File: src/rtl/key8_onehot_scan_pkg.sv
// Shared constants for the key-scan / 8-to-3 encoder practice designs.
// Also holds the lowest-index one-hot selection helper used by the scanner.
package key8_onehot_scan_pkg;

  localparam int KEY_NUM          = 8;
  localparam int TICK_DIV_DEFAULT = 250000;
  localparam int CNT_W            = 18;

  // Isolates the lowest set bit: v & -v in two's complement.
  function automatic logic [KEY_NUM-1:0] lowest_onehot(input logic [KEY_NUM-1:0] v);
    return v & (~v + KEY_NUM'(1));
  endfunction

endpackage

File: src/rtl/key8_onehot_scan_if.sv
// Key-scan bus: raw active-low buttons in, one-hot code / pulse / levels out.
interface key8_onehot_scan_if;
  import key8_onehot_scan_pkg::*;

  logic [KEY_NUM-1:0] key_n;
  logic [KEY_NUM-1:0] key_onehot;
  logic               key_valid;
  logic [KEY_NUM-1:0] key_state;

  modport master (output key_n, input key_onehot, key_valid, key_state);
  modport slave  (input key_n, output key_onehot, key_valid, key_state);
endinterface

File: src/rtl/key8_onehot_scan_debounce.sv
// One key: 2-flop synchronizer, tick-sampled history and debounced level.
// o_press is high for the single cycle after the level falls to held.
module key_debounce_bit (
  input  logic clk,
  input  logic rst,
  input  logic i_tick,
  input  logic i_key_n,
  output logic o_level,
  output logic o_press
);

  logic [1:0] r_sync;
  logic [1:0] r_hist;
  logic       r_level;
  logic       r_level_d;
  logic [2:0] w_window;

  // Two stored samples plus the incoming one form the 3-sample window.
  assign w_window = {r_hist, r_sync[1]};

  // Synchronizer, sample history and debounced level.
  always_ff @(posedge clk) begin
    if (rst) begin
      r_sync    <= 2'b11;
      r_hist    <= 2'b11;
      r_level   <= 1'b1;
      r_level_d <= 1'b1;
    end else begin
      r_sync    <= {r_sync[0], i_key_n};
      r_level_d <= r_level;
      if (i_tick) begin
        r_hist <= w_window[1:0];
        if ((&w_window) || (~|w_window)) begin
          r_level <= r_sync[1];
        end else begin
          r_level <= r_level;
        end
      end else begin
        r_hist  <= r_hist;
        r_level <= r_level;
      end
    end
  end

  assign o_level = r_level;
  assign o_press = r_level_d & ~r_level;

endmodule

File: src/rtl/key8_onehot_scan.sv
// Eight debounced push-buttons scanned into a one-hot code of the latest press.
// Simultaneous presses resolve to the lowest key index; the rest are dropped.
module key8_onehot_scan
  import key8_onehot_scan_pkg::*;
#(
  parameter int TICK_DIV = TICK_DIV_DEFAULT
) (
  input  logic                  clk,
  input  logic                  rst,
  key8_onehot_scan_if.slave     bus
);

  logic [CNT_W-1:0]   r_cnt;
  logic               w_tick;
  logic [KEY_NUM-1:0] w_level;
  logic [KEY_NUM-1:0] w_press;
  logic [KEY_NUM-1:0] w_sel;
  logic [KEY_NUM-1:0] r_key_onehot;
  logic               r_key_valid;
  logic [KEY_NUM-1:0] r_key_state;

  assign w_tick = (r_cnt == CNT_W'(TICK_DIV - 1));
  assign w_sel  = lowest_onehot(w_press);

  // Debounce sample tick counter.
  always_ff @(posedge clk) begin
    if (rst) begin
      r_cnt <= {CNT_W{1'b0}};
    end else if (w_tick) begin
      r_cnt <= {CNT_W{1'b0}};
    end else begin
      r_cnt <= r_cnt + CNT_W'(1);
    end
  end

  for (genvar g = 0; g < KEY_NUM; g++) begin : g_key
    key_debounce_bit u_deb (
      .clk     (clk),
      .rst     (rst),
      .i_tick  (w_tick),
      .i_key_n (bus.key_n[g]),
      .o_level (w_level[g]),
      .o_press (w_press[g])
    );
  end

  // Output registers: press code, pulse and debounced levels.
  always_ff @(posedge clk) begin
    if (rst) begin
      r_key_onehot <= {KEY_NUM{1'b0}};
      r_key_valid  <= 1'b0;
      r_key_state  <= {KEY_NUM{1'b0}};
    end else begin
      r_key_state <= ~w_level;
      r_key_valid <= |w_press;
      if (|w_press) begin
        r_key_onehot <= w_sel;
      end else begin
        r_key_onehot <= r_key_onehot;
      end
    end
  end

  assign bus.key_onehot = r_key_onehot;
  assign bus.key_valid  = r_key_valid;
  assign bus.key_state  = r_key_state;

endmodule

File: src/flat_wrapper.sv
// flat-port wrapper written by rule: the top's interface ports become plain ports
module key8_onehot_scan_flat import key8_onehot_scan_pkg::*;
#(
  parameter int TICK_DIV = TICK_DIV_DEFAULT
)
  (clk, rst, bus_key_n, bus_key_onehot, bus_key_valid, bus_key_state);
  key8_onehot_scan_if bus_i ();
  input  logic clk;
  input  logic rst;
  input wire logic [$bits(bus_i.key_n)-1:0] bus_key_n;
  output wire logic [$bits(bus_i.key_onehot)-1:0] bus_key_onehot;
  output wire logic [$bits(bus_i.key_valid)-1:0] bus_key_valid;
  output wire logic [$bits(bus_i.key_state)-1:0] bus_key_state;
  assign bus_i.key_n = bus_key_n;
  assign bus_key_onehot = bus_i.key_onehot;
  assign bus_key_valid = bus_i.key_valid;
  assign bus_key_state = bus_i.key_state;
  key8_onehot_scan #(.TICK_DIV(TICK_DIV)) u_core (.clk(clk), .rst(rst), .bus(bus_i));
endmodule
File: config.mk
export PLATFORM = asap7
export DESIGN_NAME = key8_onehot_scan_flat
export DESIGN_NICKNAME = d
export VERILOG_FILES = /design/src/rtl/key8_onehot_scan_pkg.sv /design/src/rtl/key8_onehot_scan_if.sv /design/src/rtl/key8_onehot_scan_debounce.sv /design/src/rtl/key8_onehot_scan.sv /design/src/flat_wrapper.sv
export SDC_FILE = /design/constraint.sdc
export NUM_CORES = 1
export LEC_CHECK = 0
export BUFFER_PORTS_ARGS = -buffer_cell BUFx2_ASAP7_75t_R
export CAP_MARGIN = 20
export CORE_MARGIN = 1
export CORE_UTILIZATION = 43
export CORNER = BC
export CTS_CLUSTER_SIZE = 10
export DETAILED_ROUTE_END_ITERATION = 10
export PLACE_DENSITY = 0.62
export SLEW_MARGIN = 10
export SYNTH_ARGS = -nofsm -noshare
export SYNTH_HDL_FRONTEND = slang
export SYNTH_HIERARCHICAL = 1
export SYNTH_MINIMUM_KEEP_SIZE = 0
export SYNTH_SLANG_ARGS = --single-unit
File: constraint.sdc
# times in ps, capacitances in fF
create_clock -name clk -period 260 [get_ports clk]
set_input_delay 52 -clock clk [delete_from_list [all_inputs] [get_ports clk]]
set_output_delay 52 -clock clk [all_outputs]
set_load 1 [all_outputs]
**Word-level counts from Yosys, hierarchy flattened**

Index checks and enable logic that the tools add are counted.

- Register bits: 83
- Input bits: 10
- Output and inout port bits: 17
- Word-level logic and storage cells: 100

- Add/subtract/negate cells: 2
- Eq/ne operators: 1
- Bitwise gates (word level): 19
- Reductions and logical operators: 42

Operator list:

| kind | number |
|---|---|
| $reduce_and 3->1 | 8 |
| $reduce_or 3->1 | 8 |
| $add 18x1->18 const B | 1 |
| $eq 18x18->1 const B | 1 |
| $not 8->8 | 2 |
| $reduce_and 2->1 | 8 |
| $add 8x1->8 const B | 1 |
| $and 1x1->1 | 8 |
| $and 8x8->8 | 1 |
| $logic_not 1->1 | 8 |
| $logic_or 1x1->1 | 8 |
| $not 1->1 | 8 |
| $reduce_or 8->1 | 1 |
| $reduce_or 2->1 | 1 |

**Longest topological paths before layout**

Gate-level depths: netlist (run 1).

- Word-level depth: 5
- Gate-level depth with buffers: 6
- Mapped depth without buffers: 6

**Modules after synthesis**

The synthesis (run 1) kept the hierarchy.

Modules (own cells, without submodules):

| module | instances | cells each | area each (µm²) | seq. area each (µm²) |
|---|---|---|---|---|
| key_debounce_bit | 8 | 24 | 3.280 | 1.750 |
| key8_onehot_scan | 1 | 157 | 21.024 | 10.206 |

**Worst setup path before layout (run 1)**

Ideal clock, no wire load.

- Kind: flip-flop to flip-flop
- From: register u_core.r_cnt[0]
- To: register u_core.g_key[0].u_deb.r_level
- Setup time: 7.0 ps
- Arrival: 243.6 ps
- Data required time: 253.0 ps
- Slack: 9.4 ps
- Stages on the path, launching flop included: 7
- Buffers on the path: 0
- Clock period less this slack: 250.6 ps
- Cell sequence: DFFHQNx1 > OR4x2 > OR2x2 > NOR3x1 > AND3x1 > OAI21x1 > AO21x2

- Word-level cells in the longest chain between the ends: 2

Ends and longest elaborated chain:

| what | RTL line | text |
|---|---|---|
| start: declaration | key8_onehot_scan.sv:13 | `logic [CNT_W-1:0] r_cnt;` |
| start signal: assignment | key8_onehot_scan.sv:28 | `r_cnt <= {CNT_W{1'b0}};` |
| start signal: assignment | key8_onehot_scan.sv:30 | `r_cnt <= {CNT_W{1'b0}};` |
| start signal: assignment | key8_onehot_scan.sv:32 | `r_cnt <= r_cnt + CNT_W'(1);` |
| $eq 18x18->1 | key8_onehot_scan.sv:22 | `assign w_tick = (r_cnt == CNT_W'(TICK_DIV - 1));` |
| via u_core.w_tick | key8_onehot_scan.sv:14 | `logic w_tick;` |
| $reduce_and 2->1 (no line) | n/a |  |
| end signal: assignment | key8_onehot_scan_debounce.sv:34 | `r_level <= r_sync[1];` |
| end signal: assignment | key8_onehot_scan_debounce.sv:36 | `r_level <= r_level;` |
| end signal: assignment | key8_onehot_scan_debounce.sv:40 | `r_level <= r_level;` |
| end: declaration | key8_onehot_scan_debounce.sv:14 | `logic r_level;` |

The timed path passes the listed nets, and every way through them passes these cells.
A chain may end at the register's enable or synchronous reset.

**Worst setup path after layout (run 1)**

- From: register u_core.r_cnt[0]
- To: register u_core.g_key[5].u_deb.r_level

- Word-level cells in the longest chain between the ends: 2

Ends and longest elaborated chain:

| what | RTL line |
|---|---|
| $eq 18x18->1 | key8_onehot_scan.sv:22 |
| via u_core.w_tick | key8_onehot_scan.sv:14 |
| $reduce_and 2->1 (no line) | n/a |
| end signal: assignment | key8_onehot_scan_debounce.sv:34 |
| end signal: assignment | key8_onehot_scan_debounce.sv:36 |
| end signal: assignment | key8_onehot_scan_debounce.sv:40 |
| end: declaration | key8_onehot_scan_debounce.sv:14 |

The timed path passes the listed nets, and every way through them passes these cells.

==> results of run 1 <==
-- per-stage QoR --
stage	worst slack, ps	power [mW]
floorplan	9.36	0.524
global placement	50.7	0.531
detailed placement	48.4	0.531
CTS	50.1	0.765
global route	39.2	0.781
finish	47.9	0.758
-- Yosys cell counts --
library cell / n
AND2x2: 22
AND3x1: 17
AO21x1: 24
AO21x2: 8
AOI211x1: 2
BUFx2: 1
BUFx3: 1
BUFx6f: 1
DFFHQNx1: 83
INVx1: 43
INVx4: 8
NAND2x1: 41
NOR2x1: 30
NOR3x1: 1
OA211x2: 6
OA21x2: 4
OA31x2: 1
OAI21x1: 16
OAI22x1: 1
OR2x2: 14
OR3x1: 14
OR4x1: 5
OR4x2: 1
OR5x1: 2
XOR2x2: 3
-- metal layers --
| layer | up-vias | GRT usage | wire (um) |
|---|---|---|---|
| M6 | 0 | 0 | 0 |
| M3 | 73 | 0.0923 | 269 |
| M4 | 18 | 0.0243 | 39 |
| M2 | 1402 | 0.130 | 299 |
| M1 | 1190 | - | - |
| M7 | - | 0 | 0 |
| M5 | 0 | 0.0230 | 17 |
-- worst max-delay path, stage by stage (launching register included) --
cell      delay, ps
DFFHQNx1         54
OR4x2            43
OR2x2            22
NOR3x1           11
BUFx6f           26
AND3x1           25
OAI21x1           7
AO21x2           18
-- sequential cells by signal, indices dropped and copies added, names as in the netlist --
name and count:
u_core/g_key.u_deb/r_hist 16, u_core/g_key.u_deb/r_level_d 8, u_core/g_key.u_deb/r_sync 16, u_core/bus.key_valid 1, u_core/r_cnt 18, u_core/g_key.u_deb/o_level 8, u_core/bus.key_onehot 8, u_core/bus.key_state 8
-- where the power goes --
group | total (mW) | internal (mW) | switching [mW]
Combinational | 0.0240 | 0.0102 | 0.0138
Clock | 0.247 | 0.0903 | 0.156
Sequential | 0.487 | 0.482 | 0.00516
-- layout by cell type, fill, tap and decap left out, drive strengths merged, types with 2 or more instances in the layout --
| cell type | n |
|---|---|
| OAI21 | 16 |
| NAND2 | 41 |
| AO21 | 32 |
| NOR2 | 30 |
| AND2 | 22 |
| OR5 | 2 |
| OA21 | 4 |
| BUF | 43 |
| AOI211 | 2 |
| OR2 | 14 |
| XOR2 | 3 |
| OR3 | 14 |
| OA211 | 6 |
| OR4 | 6 |
| DFFHQN | 83 |
| INV | 52 |
| AND3 | 17 |
-- path summary, 6_finish.rpt --
path	endpoint	slack (ps)	cells after the start
setup reg to reg	u_core/g_key[5].u_deb/o_level	48	7
hold / removal	u_core/g_key[4].u_deb/r_sync[0]	15	2
hold reg to reg	u_core/g_key[7].u_deb/r_sync[1]	30	1
setup / recovery	u_core/g_key[5].u_deb/o_level	48	7
-- cell families (layout without fill, tap and decap cells) --
kind of cell,count (synthesis),after routing,share of synthesized area
compound gates,62,62,0.140
xor+xnor,3,3,0.0102
buf+inv,54,95,0.0611
flops,83,83,0.512
simple gates,147,147,0.277
-- cell type report --
type / count / area (sq um)
Sequential cell: 83 / 24.2
Fill cell: 539 / 54.3
Clock inverter: 1 / 0.0729
Clock buffer: 15 / 1.22
Multi-Input combinational cell: 212 / 20.2
Inverter: 51 / 2.58
Timing Repair Buffer: 28 / 2.19
Tap cell: 76 / 2.22
==> impl_metrics.ini, run 1 <==
[placed_design]
place.gp.congestion = 0.518
port_buffers = 26
dpl.cell_count = 450
placed_cell_area_sq_um = 51.4
hpwlAfterDp_um = 441

[floorplanning]
die-area_sq_um = 156
rows = 38
io_pins = 27
start_util = 0.442
die_x_um = 12.5
fp.dieH_um = 12.5
core-area_sq_um = 107

[route]
viasPerCell = 5.76
drc = 0
routed_wl_um = 626
antenna_left = 0
drt_first_iter_violations = 89
vias = 2683
routedWlPerCell_um = 1.34
drtPass1Iterations = 2

[min_path]
hold_class = primary input to flip-flop
min_from = bus_key_n[4]

[clocking]
htreeDepth = 3
clk_path_buf_depth = 2
cts_sinks = 83
cts_tree = built
hold_buffers = 0
cts_made_buffers = 9
cts_setup_buffers = 0
cts_root_buffer = BUFx2
clk_pin_slew_ps = 28
insertion_delay_ps = 48
cts.repair.resized = 0

[sta]
finalHoldViolations = 0
worstMarginPinSlew_ps = 73.5
fin_hold_ws_ps = 15.1
fin_crit_ps = 212
drv_slew = 0
setup_viol = 0
rsz0062_at_grt = no
fin_tns_setup_ps = 0
fin_skew_ps = 4.21
period_share = 0.816
fmax_ghz = 4.71
slew-limit-headroom = 0.770

[synthesis]
ys_seq_area_frac = 0.512
ys_seq_elements = 83
avgSynthCellArea_sq_um = 0.135
yosys_warnings = 41
synth.cell_area_sq_um = 47.3
yosysTopAreaCellShare = 0.512
mappedNetlistNets = 359
synth_top_area_cell = DFFHQNx1
synth.distinct_cells = 25
syn_inst = 349
synthTopCellsByArea = DFFHQNx1, NAND2x1, NOR2x1

[critical_path]
critPathLaunch = u_core/r_cnt[0]
r2r_start = u_core/r_cnt[0]
path_class = flip-flop to flip-flop
critical_path_required_ps = 307
cp.arrival_ps = 260
critPathMaxFanout = 41
critPathCaptureType = flip-flop
startpoint_type = flip-flop

[power_and_ir_drop]
power_density_mw_per_mm2 = 14400
cellLeakagePower_nw = 33.4
ir_drop_v = 0.00479

[outcome]
status = finished, final reports clean

[global_routing]
grt-ovfl-total = 0
grt_max_degree = 42
grt_pass1_wl_mm = 1.07
grt_pass1_vias = 2554
grt_usage = 0.0543

[job]
maxCapViolCount = 0

[layout]
drive_gt1_frac = 0.285
final_core_util = 0.493
diodes = 0
final_area_sq_um = 52.7
fin_nets = 395
syn2layout_area_growth_pct = 11.4
stdcell_count = 466
Note: power is estimated with default switching activity, not from simulation.
==> run 2, diff against run 1 <==
==> constraint.sdc (replaced) <==
# times in ps, capacitances in fF
create_clock -name clk -period 180 [get_ports clk]
set_input_delay 36 -clock clk [delete_from_list [all_inputs] [get_ports clk]]
set_output_delay 36 -clock clk [all_outputs]
set_load 1 [all_outputs]
==> run 2 against run 1 <==
  * The run now ends with setup timing unresolved
  * Critical endpoint is now u_core/g_key[3].u_deb/o_level
  * Sequential power is 44% higher
  * Highest routed layer unchanged
  * Sequential share of layout area shrank 3.9 points
  * Fmax up 16%
==> impl_metrics.ini, run 2 (same netlist as run 1, synthesis figures left out) <==
[critical_path]
worst_path_dominant_cell_family = simple AND/OR/NAND/NOR gates
path_buf_inv = 1
path_class = flip-flop to flip-flop
reg2reg_setup_slack_ps = -3
cp_slowest_cell = DFFHQNx2
r2r_start = u_core/r_cnt[0]
critical_path_required_ps = 228
startpoint_type = flip-flop
critPathCaptureType = flip-flop
critPathMaxFanout = 16
r2r_end = u_core/g_key[3].u_deb/o_level
reg2reg_depth = 7
cp_cell_sequence = OR4x2 > OR2x2 > NOR3x2 > BUFx6f > AND3x1 > OAI21x1 > AO21x2
cp.arrival_ps = 232
cp_slowest_stage_delay_ps = 46

[placed_design]
port_buffers = 26
pre_cts_ws_ps = -2.68
place.gp.congestion = 0.514
dpl.cell_count = 486
placed_cell_area_sq_um = 54.8
hpwlAfterDp_um = 511

[job]
maxCapViolCount = 0

[route]
routed_wl_um = 681
drt_first_iter_violations = 53
antenna_left = 0
drc = 0
routedWlPerCell_um = 1.33
viasPerCell = 5.66
vias = 2902
drtPass1Iterations = 2

[global_routing]
grt_pass1_wl_mm = 1.16
grt_usage = 0.0588
grt_pass1_vias = 2780
grt_max_degree = 19
grt-ovfl-total = 0

[sta]
fmax_ghz = 5.45
fin_skew_ps = 4.46
fin_hold_ws_ps = 9.53
period_share = 1.02
slew-limit-headroom = 0.869
drv_slew = 0
worstMarginPinSlew_ps = 41.8
finalHoldViolations = 0
setup_slack_ps = -3.40
fin_crit_ps = 183
rsz0062_at_grt = yes
setup_viol = 21

[power_and_ir_drop]
cellLeakagePower_nw = 39.8
ir_drop_v = 0.00842
power_density_mw_per_mm2 = 21200

[clocking]
clk_pin_slew_ps = 32
clk_path_buf_depth = 2
htreeDepth = 3
cts_made_buffers = 9
insertion_delay_ps = 49
cts_sinks = 83
cts_root_buffer = BUFx2
cts_tree = built

[layout]
final_cell_mix = DFFHQNx1, BUFx2, INVx1, NAND2x1, BUFx3
diodes = 0
largest_reg_flops = 18
drive_gt1_frac = 0.373
fin_nets = 442
layout_commonest_cell = DFFHQNx1
reg_top3 = u_core/r_cnt: 18 flops, u_core/g_key.u_deb/r_hist: 16 flops, u_core/g_key.u_deb/r_sync: 16 flops
syn2layout_area_growth_pct = 21.9
regMostFlops = u_core/r_cnt
stdcell_count = 513
nFillCells = 559
final_area_sq_um = 57.6

[min_path]
min_from = bus_key_n[4]
hold_class = primary input to flip-flop
worstHoldPathCells = 3
hold_end = u_core/g_key[4].u_deb/r_sync[0]

[floorplanning]
rows = 38
core-area_sq_um = 107
die_x_um = 12.5
fp.dieH_um = 12.5
start_util = 0.442
io_pins = 27
die-area_sq_um = 156

[outcome]
status = complete, but fails checks
violations = setup timing
[run 2: cell count changes in the layout (fill, tap and decap cells not counted), sizes merged]
cell  change
BUF      +45
INV       +2
[run 2: how the worst max path moves through the flow]
stage / from / endpoint / cells after the start
2_1_floorplan: u_core/r_cnt[0] / u_core/g_key[0].u_deb/r_hist[1] / 6
3_3_place_gp: u_core/r_cnt[2] / u_core/g_key[6].u_deb/o_level / 7
3_5_place_dp: u_core/r_cnt[0] / u_core/g_key[6].u_deb/o_level / 7
4_1_cts: u_core/r_cnt[0] / u_core/g_key[0].u_deb/r_hist[1] / 7
5_1_grt: u_core/r_cnt[2] / u_core/g_key[2].u_deb/r_hist[1] / 7
6_report: u_core/r_cnt[0] / u_core/g_key[3].u_deb/o_level / 7
[run 2: per-stage QoR]
stage | TNS [ps] | utilization | total power [mW]
5_1_grt | -180 | 0.539 | 1.25
4_1_cts | -31.3 | 0.537 | 1.23
2_1_floorplan | -657 | - | 0.757
3_3_place_gp | -7.49 | 0.513 | 0.773
3_5_place_dp | -17.7 | 0.513 | 0.773
6_report | -34.7 | 0.539 | 1.22
[run 2: report_power, final]
part	total, mW	leakage [nW]	switching, mW	internal, mW
sequential	0.702	11.9	0.00528	0.697
combinational	0.0466	26.4	0.0244	0.0222
clock	0.473	1.48	0.254	0.219
[run 2: area by class of cell]
cell class,count,area [sq um],area share
clock buffer,13,1.56,0.0271
timing repair buffer,75,6.36,0.110
sequential,83,24.2,0.420
tap,76,2.22,0.0385
multi-input combinational,212,20.4,0.353
inverter,51,2.61,0.0453
clock inverter,3,0.292,0.00506
[run 2: routing by layer]
metal	global-route usage	up-vias	routed length, um
M3	0.108	74	313
M7	0	-	0
M5	0.0273	0	23
M4	0.0170	24	31
M6	0	0	0
M2	0.138	1521	313
M1	-	1283	-
[run 2: repair_timing]
action	4_1_cts	5_1_grt
hold endpoints to repair	8	0
hold buffers	8	0
endpoints found under the setup margin	23	28
setup buffers	2	1
gates resized for setup	0	3
pin swaps	4	4
[run 2: worst register-to-register path: cells and delay by family, from the launching register on]
| kind | cells | stage delay [ps] |
|---|---|---|
| buffers and inverters | 1 | 20 |
| AND/OR/NAND/NOR | 4 | 91 |
| flip-flops | 1 | 46 |
| AO/OA/AOI/OAI | 2 | 26 |
==> run 3, diff against run 2 <==
--- a/config.mk
+++ b/config.mk
@@ -16,6 +16,4 @@
 export SLEW_MARGIN = 10
 export SYNTH_ARGS = -nofsm -noshare
 export SYNTH_HDL_FRONTEND = slang
-export SYNTH_HIERARCHICAL = 1
-export SYNTH_MINIMUM_KEEP_SIZE = 0
 export SYNTH_SLANG_ARGS = --single-unit
==> run 3 against run 2 <==
  * The run still ends with setup timing unresolved
  * Global-route usage increased by 0.32 points
  * Non-clock buffer count is 14 higher
  * Utilization down 0.18 points
  * Clock skew fell by 1.8 ps
  * Die area is 5.2% higher
  * Synthesized area is 6.2% higher
  * Design area up 5.5%
  * Setup slack worse by 14 ps
  * Count of clock-buffer cells in the layout increased by 1
  * Clock power up 4%
  * Register-to-register slack lost 14 ps
  * Critical path type unchanged
  * Largest cell class unchanged
==> impl_metrics.ini, run 3 <==
[clocking]
cts_tree = built
cts_root_buffer = BUFx4
htreeDepth = 3
insertion_delay_ps = 48
clk_path_buf_depth = 2
cts_made_buffers = 9
cts_sinks = 83
clk_pin_slew_ps = 19

[critical_path]
cp_slowest_stage_delay_ps = 50
critical_path_required_ps = 226
startpoint_type = flip-flop
critPathCaptureType = flip-flop
cp_cell_sequence = OR4x2 > OR5x2 > BUFx6f > BUFx6f > OR3x1 > AO21x1
path_class = flip-flop to flip-flop
critPathLaunch = u_core.r_cnt[0]
critPathMaxFanout = 6
path_common_cell = BUFx6f
r2r_start = u_core.r_cnt[0]
cp.arrival_ps = 244
cp_slowest_cell = OR5x2

[layout]
largest_reg_flops = 18
final_core_util = 0.537
final_cell_mix = DFFHQNx1, INVx1, BUFx3, BUFx2, NAND2x1
final_area_sq_um = 60.8
fin_nets = 457
reg_top3 = u_core.r_cnt: 18 flops, u_core.g_key.u_deb.r_hist: 16 flops, u_core.g_key.u_deb.r_sync: 16 flops
regMostFlops = u_core.r_cnt
syn2layout_area_growth_pct = 21.1
layout_commonest_cell = DFFHQNx1
drive_gt1_frac = 0.332
diodes = 0

[sta]
fin_tns_setup_ps = -390
fin_skew_ps = 2.66
setup_viol = 38
finalHoldViolations = 0
setup_slack_ps = -17.3
period_share = 1.10
fin_crit_ps = 197
drv_slew = 0
worstMarginPinSlew_ps = 48.5
rsz0062_at_grt = yes
slew-limit-headroom = 0.848
fmax_ghz = 5.07

[power_and_ir_drop]
comb_power_share = 0.039
ir_drop_v = 0.00898
clkPwrFrac = 0.397
swShare = 0.217
p_switching_mw = 0.269
pwr-share-seq = 0.565
cellLeakagePower_nw = 43.4
power_density_mw_per_mm2 = 20500
intPower_mw = 0.974

[synthesis]
syn_inst = 368
yosysMostFrequentCell = DFFHQNx1
ys_seq_area_frac = 0.482
synth.cell_area_sq_um = 50.2
avgSynthCellArea_sq_um = 0.136
yosys_warnings = 1
synth-async-reset-ratio = 0
yosysTopAreaCellShare = 0.482
synth_common_cells = DFFHQNx1, INVx1, NAND2x1
synthTopCellsByArea = DFFHQNx1, OAI21x1, NAND2x1
ys_seq_elements = 83
synth.distinct_cells = 31
mappedNetlistNets = 378
synthFlopType = DFFHQNx1
synth_top_area_cell = DFFHQNx1

[placed_design]
port_buffers = 26
hpwlAfterDp_um = 518
place.gp.congestion = 0.516
placed_cell_area_sq_um = 57.1
pre_cts_ws_ps = -19.6

[floorplanning]
core-area_sq_um = 113
io_pins = 27
die-area_sq_um = 164
die_x_um = 12.8
start_util = 0.443
fp.dieH_um = 12.8
rows = 39

[global_routing]
grt_max_degree = 37
grt_usage = 0.0620
grt-ovfl-total = 0
grt_pass1_vias = 3122
grt_pass1_wl_mm = 1.34

[min_path]
min_from = rst
hold_class = primary input to flip-flop

[route]
routed_wl_um = 747
drt_first_iter_violations = 79
drc = 0
drtPass1Iterations = 3
antenna_left = 0
vias = 3135
routedWlPerCell_um = 1.41
viasPerCell = 5.92

[job]
maxCapViolCount = 0

[outcome]
violations = setup timing
status = complete, but fails checks
-- run 3: cell count changes after synthesis, moves of 9 or more --
cell and delta:
OAI21x1 +14, INVx1 +21, OR5x1 +9, NOR2x1 -27, BUFx2 +13, AND2x2 -9, OR3x1 +18
-- run 3: critical path: cells and delay by family, from the launching register on --
family | cells | cell delay [ps]
simple gates | 3 | 100
buf+inv | 2 | 35
compound gates | 1 | 15
flops | 1 | 44
-- run 3: final timing paths --
| kind | to | slack, ps | depth (start not counted) |
|---|---|---|---|
| max | u_core.g_key[7].u_deb.r_hist[0] | -17 | 6 |
| min | u_core.bus.key_valid | 11 | 3 |
| max reg2reg | u_core.g_key[7].u_deb.r_hist[0] | -17 | 6 |
| min reg2reg | u_core.g_key[5].u_deb.r_sync[1] | 31 | 1 |
-- run 3: cell type report --
cell class | instances | area (sq um)
sequential | 83 | 24.2
inverter | 64 | 2.80
multi-input combinational | 200 | 21.5
fill | 569 | 52.4
timing repair buffer | 89 | 8.03
clock inverter | 2 | 0.146
tap | 78 | 2.27
clock buffer | 14 | 1.82
-- run 3: kinds of logic after synthesis --
kind of cell	share of synthesized area
XOR/XNOR	0.0160
AO/OA/AOI/OAI	0.178
flip-flops	0.482
AND/OR/NAND/NOR	0.230
buffers and inverters	0.0944
-- run 3: power groups by stage --
stage	clock [mW]	sequential (mW)	combinational, mW
6_report	0.493	0.702	0.0482
5_1_grt	0.522	0.701	0.0509
4_1_cts	0.502	0.702	0.0480
3_5_place_dp	0	0.729	0.0437
3_3_place_gp	0	0.729	0.0435
2_1_floorplan	0	0.730	0.0302
-- run 3: metrics by stage --
stage | hold WS [ps] | power (mW) | std cells
6_report | 11.1 | 1.24 | 530
2_1_floorplan | 30.4 | 0.761 | 368
3_5_place_dp | 30.8 | 0.773 | 498
5_1_grt | 7.72 | 1.27 | 530
4_1_cts | 9.25 | 1.25 | 529
3_3_place_gp | 30.8 | 0.773 | 498
-- run 3: per-layer routing --
metal | wire [um] | vias up | track usage | share of wire
M4 | 48 | 17 | 0.0226 | 0.064
M6 | 0 | 0 | 0 | 0
M2 | 320 | 1637 | 0.135 | 0.43
M3 | 354 | 108 | 0.119 | 0.47
M7 | 0 | - | 0 | 0
M5 | 22 | 0 | 0.0283 | 0.029
M1 | - | 1373 | - | -
-- run 3: repair_timing --
item                                    4_1_cts  5_1_grt
pin swaps                                    23        5
hold buffers                                  9        0
setup buffers                                 3        1
cloned                                        3        0
hold endpoints to repair                      9        0
endpoints found under the setup margin       29       38
resized for setup                            11        0
